### src/rtl/vmicro16_timer_apb.sv
// vmicro16_timer_apb: multi-channel APB down-counter timer.
// Each channel has a prescaler, periodic/one-shot mode, an interrupt enable
// and a write-1-to-clear pending flag.
`timescale 1ns/1ps

module vmicro16_timer_apb #(
  parameter int unsigned CHANNELS       = 4,
  parameter int unsigned DATA_WIDTH     = 16,
  parameter int unsigned PRESCALE_WIDTH = 8,
  parameter int unsigned ADDR_WIDTH     = 6
) (
  input  logic                  clk,
  input  logic                  reset,
  input  logic [ADDR_WIDTH-1:0] S_PADDR,
  input  logic                  S_PWRITE,
  input  logic                  S_PSELx,
  input  logic                  S_PENABLE,
  input  logic [DATA_WIDTH-1:0] S_PWDATA,
  output logic [DATA_WIDTH-1:0] S_PRDATA,
  output logic                  S_PREADY,
  output logic [CHANNELS-1:0]   out,
  output logic                  irq
);

  localparam int unsigned CH_W = ADDR_WIDTH - 2;

  localparam logic [1:0] REG_LOAD     = 2'd0;
  localparam logic [1:0] REG_COUNT    = 2'd1;
  localparam logic [1:0] REG_CTRL     = 2'd2;
  localparam logic [1:0] REG_PRESCALE = 2'd3;

  localparam int unsigned CTRL_EN      = 0;
  localparam int unsigned CTRL_ONESHOT = 1;
  localparam int unsigned CTRL_IE      = 2;
  localparam int unsigned CTRL_PEND    = 3;
  localparam int unsigned CTRL_RELOAD  = 4;

  // Per-channel state
  logic [DATA_WIDTH-1:0]     load_q  [CHANNELS];
  logic [DATA_WIDTH-1:0]     count_q [CHANNELS];
  logic [PRESCALE_WIDTH-1:0] pre_q   [CHANNELS];
  logic [PRESCALE_WIDTH-1:0] pcnt_q  [CHANNELS];
  logic [CHANNELS-1:0]       en_q;
  logic [CHANNELS-1:0]       oneshot_q;
  logic [CHANNELS-1:0]       ie_q;
  logic [CHANNELS-1:0]       pend_q;

  // Bus decode
  logic            apb_en;
  logic            apb_wr;
  logic [1:0]      reg_sel;
  logic [CH_W-1:0] ch_idx;

  logic [CHANNELS-1:0] ch_hit;
  logic [CHANNELS-1:0] wr_load;
  logic [CHANNELS-1:0] wr_count;
  logic [CHANNELS-1:0] wr_ctrl;
  logic [CHANNELS-1:0] wr_pre;
  logic [CHANNELS-1:0] reload;
  logic [CHANNELS-1:0] pre_wrap;
  logic [CHANNELS-1:0] tick;
  logic [CHANNELS-1:0] expire;

  assign apb_en   = S_PSELx & S_PENABLE;
  assign apb_wr   = apb_en & S_PWRITE;
  assign reg_sel  = S_PADDR[1:0];
  assign ch_idx   = S_PADDR[ADDR_WIDTH-1:2];
  assign S_PREADY = apb_en;
  assign irq      = |(pend_q & ie_q);

  // Channel write strobes and tick/expiry qualification; a COUNT write or
  // RELOAD swallows a coincident tick so the written value is never decremented
  always_comb begin
    ch_hit   = '0;
    wr_load  = '0;
    wr_count = '0;
    wr_ctrl  = '0;
    wr_pre   = '0;
    reload   = '0;
    pre_wrap = '0;
    tick     = '0;
    expire   = '0;
    for (int i = 0; i < int'(CHANNELS); i++) begin
      ch_hit[i]   = (ch_idx == CH_W'(i));
      wr_load[i]  = apb_wr & ch_hit[i] & (reg_sel == REG_LOAD);
      wr_count[i] = apb_wr & ch_hit[i] & (reg_sel == REG_COUNT);
      wr_ctrl[i]  = apb_wr & ch_hit[i] & (reg_sel == REG_CTRL);
      wr_pre[i]   = apb_wr & ch_hit[i] & (reg_sel == REG_PRESCALE);
      reload[i]   = wr_ctrl[i] & S_PWDATA[CTRL_RELOAD];
      pre_wrap[i] = en_q[i] & (pcnt_q[i] == pre_q[i]);
      tick[i]     = pre_wrap[i] & ~(wr_count[i] | reload[i]);
      expire[i]   = tick[i] & (count_q[i] == '0);
    end
  end

  // Combinational read mux; unmapped channels and idle bus read 0
  always_comb begin
    S_PRDATA = '0;
    if (apb_en) begin
      for (int i = 0; i < int'(CHANNELS); i++) begin
        if (ch_hit[i]) begin
          case (reg_sel)
            REG_LOAD:     S_PRDATA = load_q[i];
            REG_COUNT:    S_PRDATA = count_q[i];
            REG_CTRL:     S_PRDATA = DATA_WIDTH'({pend_q[i], ie_q[i], oneshot_q[i], en_q[i]});
            REG_PRESCALE: S_PRDATA = DATA_WIDTH'(pre_q[i]);
            default:      S_PRDATA = '0;
          endcase
        end
      end
    end
  end

  // Channel registers, prescalers, counters and expiry pulses
  always_ff @(posedge clk or posedge reset) begin
    if (reset) begin
      out       <= '0;
      en_q      <= '0;
      oneshot_q <= '0;
      ie_q      <= '0;
      pend_q    <= '0;
      for (int i = 0; i < int'(CHANNELS); i++) begin
        load_q[i]  <= '0;
        count_q[i] <= '0;
        pre_q[i]   <= '0;
        pcnt_q[i]  <= '0;
      end
    end else begin
      out <= expire;
      for (int i = 0; i < int'(CHANNELS); i++) begin
        if (wr_load[i]) load_q[i] <= S_PWDATA;

        // Prescaler: held at 0 while disabled, restarted by a PRESCALE write
        if (wr_pre[i]) begin
          pre_q[i]  <= S_PWDATA[PRESCALE_WIDTH-1:0];
          pcnt_q[i] <= '0;
        end else if (!en_q[i] || pre_wrap[i]) begin
          pcnt_q[i] <= '0;
        end else begin
          pcnt_q[i] <= pcnt_q[i] + PRESCALE_WIDTH'(1);
        end

        if (wr_count[i]) begin
          count_q[i] <= S_PWDATA;
        end else if (reload[i]) begin
          count_q[i] <= load_q[i];
        end else if (tick[i]) begin
          if (count_q[i] != '0)  count_q[i] <= count_q[i] - DATA_WIDTH'(1);
          else if (!oneshot_q[i]) count_q[i] <= load_q[i];
        end

        if (wr_ctrl[i]) begin
          en_q[i]      <= S_PWDATA[CTRL_EN];
          oneshot_q[i] <= S_PWDATA[CTRL_ONESHOT];
          ie_q[i]      <= S_PWDATA[CTRL_IE];
        end else if (expire[i] && oneshot_q[i]) begin
          en_q[i] <= 1'b0;
        end

        // Expiry set beats a same-cycle write-1-to-clear
        if (expire[i])                                pend_q[i] <= 1'b1;
        else if (wr_ctrl[i] && S_PWDATA[CTRL_PEND])   pend_q[i] <= 1'b0;
      end
    end
  end

endmodule

### config.mk
export PLATFORM = asap7
export DESIGN_NAME = vmicro16_timer_apb
export DESIGN_NICKNAME = d
export VERILOG_FILES = /design/src/rtl/vmicro16_timer_apb.sv
export SDC_FILE = /design/constraint.sdc
export NUM_CORES = 1
export LEC_CHECK = 0
export BUFFER_PORTS_ARGS = -buffer_cell BUFx2_ASAP7_75t_R
export CAP_MARGIN = 20
export CORE_ASPECT_RATIO = 1.5
export CORE_MARGIN = 1
export CORE_UTILIZATION = 40
export CORNER = BC
export CTS_BUF_LIST = BUFx2_ASAP7_75t_R
export CTS_CLUSTER_SIZE = 10
export DETAILED_ROUTE_END_ITERATION = 7
export MAX_ROUTING_LAYER = M5
export SYNTH_ARGS = -nofsm -noshare
export SYNTH_HDL_FRONTEND = slang
export SYNTH_SLANG_ARGS = --single-unit
### constraint.sdc
# times in ps, capacitances in fF
create_clock -name clk -period 550 [get_ports clk]
set_input_delay 110 -clock clk [delete_from_list [all_inputs] [get_ports clk]]
set_output_delay 110 -clock clk [all_outputs]
set_load 1 [all_outputs]
==> flow_summary.ini, run 1 <==
[routing]
drt_first_pass_iters = 4
drc = 0
routed_via_density = 7.978
wl_per_cell_um = 2.827
drt_iter0_markers = 401
antenna_left = 0
finalWirelength_mm = 5.413
vias = 15277

[final_layout]
area.growth.synth_to_final_pct = 7.423
drive_above_1_share = 0.3359
antenna_cells = 0
final_nets = 1715

[setup_path]
slowest_delay_ps = 67
worstPathArrival_ps = 356
path_buf_inv = 3
cp_top_family = buffers and inverters
critPathMostFrequentCell = BUFx2
path_cells = BUFx2 -> INVx1 -> NAND2x1 -> OAI22x1 -> AO32x1 -> AO21x1 -> OA21x2 -> BUFx2
path_class = input pin to primary output
cp_max_fo = 21
start_kind = input pin
slowest_stage = NAND2x1
critical_path_required_ps = 440
end_kind = primary output

[floorplanning]
die_h_um = 30.05
initial_core_util = 0.4049
die_w_um = 20.70
num_rows = 103
ios = 49
fp.coreArea_um2 = 518.1
die_area_um2 = 621.9

[timing]
period_share = 0.8475
whs_ps = 46.15
fin_setup_tns_ps = 0
finClkSkew_ps = 6.745
grt_setup_unrepaired = false
finalHoldViolCount = 0
layout_min_cycle_time_ps = 466.1
slew_violations = 0
fmax_mhz = 2145
relSlewSlack = 0.3579
finalSetupViolations = 0
worst_pin_slew_ps = 205.5

[status]
outcome = complete, no violations

[power]
p_leak_nw = 132.0
power_density_nw_per_um2 = 5803
vdd_drop_max_mv = 1.746

[yosys]
async_flop_share = 1.000
yosysSeqAreaShare = 0.3831
ys_ff_latch = 212
yosys_warnings = 1
synthesis.area_um2 = 209.8
synth_cell_type_count = 37
ys.flop_type = DFFASRHQNx1
synthCells = 1494
avgSynthCellArea_um2 = 0.1404

[placement]
gp_congestion = 0.6512
portBuffers = 48
hpwl_mm = 3.820

[cts]
cts_made_buffers = 38
htreeDepth = 2
postCtsResizedCells = 0
clock_sinks = 212
tritoncts = done
ctsHoldBuffers = 0
cts_setup_buffers = 0
cts_buffer_depth = 3
clock-root-buffer = BUFx2
clk_pin_slew_worst_paths_ps = 18
clkLatencyLatePin_ps = 70

[global_route]
grt_use_total = 0.1345
first_global_vias = 13379
grt_pass1_wl_mm = 7.986
grt_max_degree = 52
globalRouteOverflowTotal = 0

[worst_hold_path]
min_path_type = flop to flop

[job]
cap_violations = 0
## per-stage QoR
step	total power (W)	instances	cell area [µm²]	utilization	setup slack (ps)
floorplan	0.0009365	1705	219.0	-	38.38
CTS	0.001310	1915	225.3	0.4350	90.41
global placement	0.0009637	1852	220.6	0.4257	95.25
global route	0.001352	1915	225.3	0.4350	76.03
finish	0.001308	1915	225.3	0.4350	83.90
detailed placement	0.0009678	1854	221.0	0.4266	90.45
## cells by family after synthesis
| family | count (synthesis) | synth area share |
|---|---|---|
| other | 1 | 0.0002085 |
| buffers and inverters | 214 | 0.06700 |
| DFF | 212 | 0.3831 |
| and+or+nand+nor | 459 | 0.1992 |
| AOI/OAI and AO/OA | 522 | 0.2848 |
| xor gates and xnor gates | 86 | 0.06575 |
## registers in the layout, summed over array words and instances (netlist names)
name and count:
pend_q 4, out 4, load_q 64, count_q 64
en_q 4, pcnt_q 32, pre_q 32, oneshot_q 4
ie_q 4
## routing by layer
metal / GRT usage / wire length (µm)
M7: - / 0
M6: - / 0
M5: 0.02177 / 140
M4: 0.01464 / 363
M3: 0.2365 / 2960
M2: 0.2245 / 1949
## cell usage after synthesis (all sizes together), types with 24 or more instances
| cell | count | area, µm² |
|---|---|---|
| NOR2 | 27 | 2.362 |
| NAND2 | 194 | 16.97 |
| OAI22 | 92 | 13.41 |
| XOR2 | 36 | 5.774 |
| OAI21 | 52 | 6.065 |
| OA211 | 86 | 10.03 |
| AND3 | 57 | 4.986 |
| XNOR2 | 50 | 8.019 |
| AND2 | 70 | 6.124 |
| AND4 | 29 | 2.960 |
| OR2 | 24 | 2.100 |
| AO21 | 77 | 6.765 |
| BUF | 133 | 10.50 |
| OA21 | 161 | 16.43 |
| DFFASRHQN | 212 | 80.36 |
| INV | 81 | 3.558 |
## power breakdown
group	leakage, nW	switching, W	internal (W)
Sequential	24.4	0.0000681	0.000494
Combinational	105	0.000176	0.000219
Clock	2.57	0.000221	0.000130
## final timing paths
check,depth (start not counted),to,slack (ps),startpoint
hold / removal,1,count_q[51]$_DFFE_PP0P_,46,count_q[51]$_DFFE_PP0P_
setup reg to reg,7,count_q[43]$_DFFE_PP0P_,221,count_q[32]$_DFFE_PP0P_
hold reg to reg,1,count_q[51]$_DFFE_PP0P_,46,count_q[51]$_DFFE_PP0P_
setup / recovery,8,S_PRDATA[14],84,S_PADDR[1]
min in group asynchronous,2,pcnt_q[16]$_DFF_PP0_,57,reset
max in group asynchronous,4,pcnt_q[4]$_DFF_PP0_,387,reset
## worst reg2reg max path, stage by stage (launching register included)
cell         delay [ps]
DFFASRHQNx1          62
AND4x1               53
AND4x1               49
AND3x1               28
OAI21x1              63
BUFx3                47
OAI21x1              11
OAI22x1              10
## final cells by class
| type | instances | area (µm²) |
|---|---|---|
| Clock buffer | 53 | 3.864 |
| Clock inverter | 8 | 0.4666 |
| Fill cell | 2666 | 292.8 |
| Inverter | 81 | 3.587 |
| Multi-Input combinational cell | 1067 | 115.3 |
| Sequential cell | 212 | 80.37 |
| Tap cell | 206 | 6.007 |
| Tie cell | 212 | 9.273 |
| Timing Repair Buffer | 76 | 6.474 |
## placed cells by master (no fill, tap or decap), drive strengths merged, types with 2 or more instances in the layout
cell type | Yosys | final
NAND3 | 2 | 2
OR3 | 22 | 22
OAI22 | 92 | 92
DFFASRHQN | 212 | 212
XNOR2 | 50 | 50
AO221 | 9 | 9
AOI21 | 8 | 8
OR2 | 24 | 24
OR4 | 13 | 13
AND5 | 18 | 18
OA22 | 5 | 5
NAND2 | 194 | 194
AND4 | 29 | 29
OA211 | 86 | 86
BUF | 133 | 129
INV | 81 | 89
AND2 | 70 | 70
AND3 | 57 | 57
NOR2 | 27 | 27
AO22 | 16 | 16
XOR2 | 36 | 36
NOR3 | 2 | 2
AO32 | 14 | 14
OAI21 | 52 | 52
OA21 | 161 | 161
TIEHI | 1 | 212
AO21 | 77 | 77
Note: power is estimated with default switching activity, not from simulation.
==> inputs of run 2 (changes only) <==
clock period = 375 ps   (was 550 ps; I/O delays follow)
==> run 2 against run 1 <==
Total power is 49% higher. Largest cell class unchanged. Flip-flop and latch count unchanged. Clock skew fell by 0.40 ps. Critical path type unchanged.
==> flow_summary.ini, run 2 (synthesized netlist as in run 1, its figures left out) <==
[power]
vdd_drop_max_mv = 2.535
power_density_nw_per_um2 = 8490
p_leak_nw = 136.7

[timing]
worst_pin_slew_ps = 178.8
slew_violations = 0
grt_setup_unrepaired = false
layout_min_cycle_time_ps = 334.5
relSlewSlack = 0.4413
fin_setup_tns_ps = 0
finalWorstSetupSlack_ps = 40.51
finalSetupViolations = 0
finClkSkew_ps = 6.341
finalHoldViolCount = 0
fmax_mhz = 2990
period_share = 0.8920

[cts]
clkLatencyLatePin_ps = 70
ctsHoldBuffers = 0
postCtsResizedCells = 0
tritoncts = done
clock_sinks = 212
cts_buffer_depth = 3
clk_pin_slew_worst_paths_ps = 19
htreeDepth = 2
cts_made_buffers = 38
cts_setup_buffers = 0
clock-root-buffer = BUFx2

[setup_path]
critical_path_required_ps = 300
start_kind = input pin
slowest_stage = OA211x2
critPathMostFrequentCell = BUFx2
slowest_delay_ps = 34
worstPathArrival_ps = 259
cp_max_fo = 14
path_class = input pin to primary output
path_cells = BUFx2 -> INVx1 -> BUFx3 -> OA211x2 -> OA21x2 -> OR4x1 -> AND2x2 -> BUFx2
end_kind = primary output
r2r_slack_ps = 74

[placement]
place_inst = 1883
post-place-ws_ps = 42.59
hpwl_mm = 4.006
portBuffers = 48
gp_congestion = 0.6608

[routing]
drc = 0
drt_iter0_markers = 417
wl_per_cell_um = 2.833
vias = 15561
finalWirelength_mm = 5.522
drt_first_pass_iters = 4
routed_via_density = 7.984
antenna_left = 0

[final_layout]
top_regs = count_q x64, load_q x64
area.growth.synth_to_final_pct = 9.070
n_fill_cell = 2689
antenna_cells = 0
finalCoreUtilization = 0.4416
final-instance-count-excl-fill = 1949
final_nets = 1744
mostFrequentLayoutCells = DFFASRHQNx1 (212), TIEHIx1 (212), NAND2x1 (194)
drive_above_1_share = 0.3488

[floorplanning]
die_w_um = 20.70
die_h_um = 30.05
initial_core_util = 0.4049
fp.coreArea_um2 = 518.1
num_rows = 103
die_area_um2 = 621.9
ios = 49

[global_route]
grt_pass1_wl_mm = 8.182
grt_max_degree = 59
grt_use_total = 0.1378
first_global_vias = 13786
globalRouteOverflowTotal = 0

[worst_hold_path]
min_path_type = input pin to asynchronous set/reset pin

[status]
outcome = complete, no violations

[job]
cap_violations = 0
run 2: cell count changes in the layout (fill, tap and decap cells not counted), sizes merged:
cell | before | now
BUF | 129 | 160
INV | 89 | 92
run 2: layout make-up:
class / count / area [µm²] / share of cell area
Clock buffer: 55 / 4.010 / 0.01752
Clock inverter: 11 / 0.6415 / 0.002804
Inverter: 81 / 3.601 / 0.01574
Multi-Input combinational cell: 1067 / 115.3 / 0.5040
Sequential cell: 212 / 80.37 / 0.3512
Tap cell: 206 / 6.007 / 0.02625
Tie cell: 212 / 9.273 / 0.04053
Timing Repair Buffer: 105 / 9.594 / 0.04193
run 2: path summary, 6_finish.rpt:
| kind | endpoint | startpoint | cells after the start |
|---|---|---|---|
| worst max-delay path | S_PRDATA[1] | S_PADDR[0] | 8 |
| worst min-delay path | count_q[56]$_DFFE_PP0P_ | reset | 2 |
| worst max register to register | count_q[31]$_DFFE_PP0P_ | count_q[16]$_DFFE_PP0P_ | 7 |
| worst min register to register | count_q[51]$_DFFE_PP0P_ | count_q[51]$_DFFE_PP0P_ | 1 |
| max in group asynchronous | pcnt_q[4]$_DFF_PP0_ | reset | 3 |
| min in group clk | load_q[62]$_DFFE_PP0P_ | S_PWDATA[14] | 2 |
run 2: metal layers:
layer	share of wire	wire length [µm]	GRT usage
M7	0	0	-
M6	0	0	-
M5	0.031	170	0.02586
M4	0.075	413	0.01601
M3	0.55	3016	0.2424
M2	0.35	1921	0.2252
run 2: critical path, delay by kind of cell:
kind / cells / cell delay, ps
AND/OR/NAND/NOR: 2 / 45
buffers and inverters: 4 / 84
AO/OA/AOI/OAI: 2 / 50
run 2: per-stage QoR:
stage | power [W] | instance area (µm²) | hold WS [ps]
floorplan | 0.001367 | 219.0 | 41.62
global placement | 0.001421 | 224.2 | 44.04
detailed placement | 0.001426 | 224.2 | 44.08
CTS | 0.001947 | 228.8 | 23.52
global route | 0.002009 | 228.8 | 12.89
finish | 0.001943 | 228.8 | 21.68
run 2: power by group:
group / switching, W / leakage (nW) / internal, W
logic: 0.000261 / 109 / 0.000324
clock network: 0.000334 / 2.75 / 0.000199
registers: 0.000101 / 24.4 / 0.000724
==> inputs of run 3 (changes only) <==
RECOVER_POWER = 50   (was default)
==> run 3 against run 2 <==
The run now ends with capacitance limit, slew limit unresolved. Sequential power barely moved. Clock-buffer cell count stayed put. Die area is the same. Core utilization fell by 0.082 points. Flip-flop and latch count unchanged. Worst hold slack improved by 9.5 ps. Combinational power barely moved. Setup slack got worse by 0.89 ps. Clock skew up 0.072 ps. Routed wire length is essentially flat. Critical endpoint unchanged. Largest cell class unchanged. Largest power group unchanged. Highest routed layer unchanged.
==> flow_summary.ini, run 3 (synthesized netlist as in run 1, its figures left out) <==
[status]
outcome = finished, violations left
violations = capacitance limit, slew limit

[setup_path]
r2r_slack_ps = 74
start_kind = input pin
reg2reg_from = count_q[16]$_DFFE_PP0P_
critical_path_required_ps = 300
cp_max_fo = 14
worstPathArrival_ps = 260
reg2regPathDepth = 7
path_class = input pin to primary output
worstReg2RegEnd = count_q[31]$_DFFE_PP0P_
end_kind = primary output

[cts]
clk_pin_slew_worst_paths_ps = 19
tritoncts = done
clock-root-buffer = BUFx2
postCtsResizedCells = 0
cts_made_buffers = 38
cts_buffer_depth = 3
cts_setup_buffers = 0
clkLatencyLatePin_ps = 70
ctsHoldBuffers = 0
htreeDepth = 2
clock_sinks = 212

[timing]
grt_setup_unrepaired = false
finalSetupViolations = 0
finalHoldViolCount = 0
fmax_mhz = 2982
finalWorstSetupSlack_ps = 39.62
finClkSkew_ps = 6.413
fin_setup_tns_ps = 0
slew_violations = 59
layout_min_cycle_time_ps = 335.4
relSlewSlack = -0.2897
period_share = 0.8944
worst_pin_slew_ps = 412.7

[power]
p_leak_nw = 136.1
swShare = 0.3582
power_frac_comb = 0.300
power_density_nw_per_um2 = 8505
p_sw_w = 0.0006957
clockPowerShare = 0.275
vdd_drop_max_mv = 2.539
p_int_w = 0.001247
power.share.sequential = 0.425

[routing]
finalWirelength_mm = 5.525
drt_first_pass_iters = 4
drt_iter0_markers = 411
drc = 0
wl_per_cell_um = 2.835
routed_via_density = 7.952
antenna_left = 0
vias = 15498

[placement]
gp_congestion = 0.6608
portBuffers = 48
hpwl_mm = 4.006
post-place-ws_ps = 42.59

[floorplanning]
fp.coreArea_um2 = 518.1
ios = 49
die_area_um2 = 621.9
num_rows = 103
initial_core_util = 0.4049
die_w_um = 20.70
die_h_um = 30.05

[global_route]
grt_pass1_wl_mm = 8.182
grt_use_total = 0.1378
grt_max_degree = 59
globalRouteOverflowTotal = 0
first_global_vias = 13786

[job]
cap_violations = 1

[worst_hold_path]
min_path_type = input pin to flop
min_to = load_q[62]$_DFFE_PP0P_
hold_start = S_PWDATA[14]
min_path_cells = 2

[final_layout]
top_regs = count_q x64, load_q x64
ff_latch_area_um2 = 80.37
mostFrequentLayoutCells = DFFASRHQNx1 (212), TIEHIx1 (212), NAND2x1 (194)
area.growth.synth_to_final_pct = 8.868
multi_input_comb_area_um2 = 115.3
n_fill_cell = 2690
drive_above_1_share = 0.3483
final_nets = 1744
antenna_cells = 0
==> run 3: cell types whose count changed in the layout (fill, tap and decap cells not counted) <==
cell    change
BUFx2      +10
BUFx3       -6
BUFx6f      -4
INVx1       +1
INVx4       -1
==> run 3: area by class of cell <==
| class | instances | share of cell area |
|---|---|---|
| clock inverters | 11 | 0.002809 |
| clock buffers | 55 | 0.01756 |
| repair buffers | 105 | 0.04035 |
| tie cells | 212 | 0.04060 |
| well taps | 206 | 0.02630 |
| inverters | 81 | 0.01558 |
| multi-input cells | 1067 | 0.5049 |
| flip-flops and latches | 212 | 0.3519 |
==> run 3: stage by stage <==
stage | hold WS, ps | cell area (µm²) | total power, W | utilization | cells
after floorplan | 41.62 | 219.0 | 0.001367 | - | 1705
final | 31.13 | 228.4 | 0.001942 | 0.4408 | 1949
after CTS | 23.52 | 228.8 | 0.001947 | 0.4416 | 1949
after global placement | 44.04 | 224.2 | 0.001421 | 0.4326 | 1883
after global routing | 23.71 | 228.4 | 0.002009 | 0.4408 | 1949
after detailed placement | 44.08 | 224.2 | 0.001426 | 0.4326 | 1883
==> run 3: worst max-delay path, cell delays in order <==
cell and delay (ps):
BUFx2 22, INVx1 22, BUFx3 26, OA211x2 34
OA21x2 17, OR4x1 29, AND2x2 16, BUFx2 14
==> run 3: power by group through the flow <==
stage | Clock [W] | Sequential, W | Combinational (W)
2_1_floorplan | 0 | 0.000814 | 0.000553
3_3_place_gp | 0 | 0.000843 | 0.000578
3_5_place_dp | 0 | 0.000844 | 0.000581
4_1_cts | 0.000539 | 0.000825 | 0.000582
5_1_grt | 0.000572 | 0.000831 | 0.000606
6_report | 0.000534 | 0.000826 | 0.000583
==> run 3: layer usage <==
metal	up-vias	GRT usage	wire length, µm	part of all wire
M1	5518	-	-	-
M2	9028	0.2252	1938	0.35
M3	838	0.2424	3015	0.55
M4	114	0.01601	398	0.072
M5	0	0.02586	173	0.031
M6	0	-	0	0
M7	-	-	0	0
==> run 3: how the worst max path moves through the flow <==
stage,cells after the start,from,endpoint
floorplan,7,S_PADDR[1],S_PRDATA[12]
global placement,8,S_PADDR[0],S_PRDATA[1]
detailed placement,8,S_PADDR[0],S_PRDATA[1]
CTS,6,count_q[16]$_DFFE_PP0P_,S_PRDATA[0]
global route,6,count_q[16]$_DFFE_PP0P_,S_PRDATA[0]
finish,8,S_PADDR[0],S_PRDATA[1]
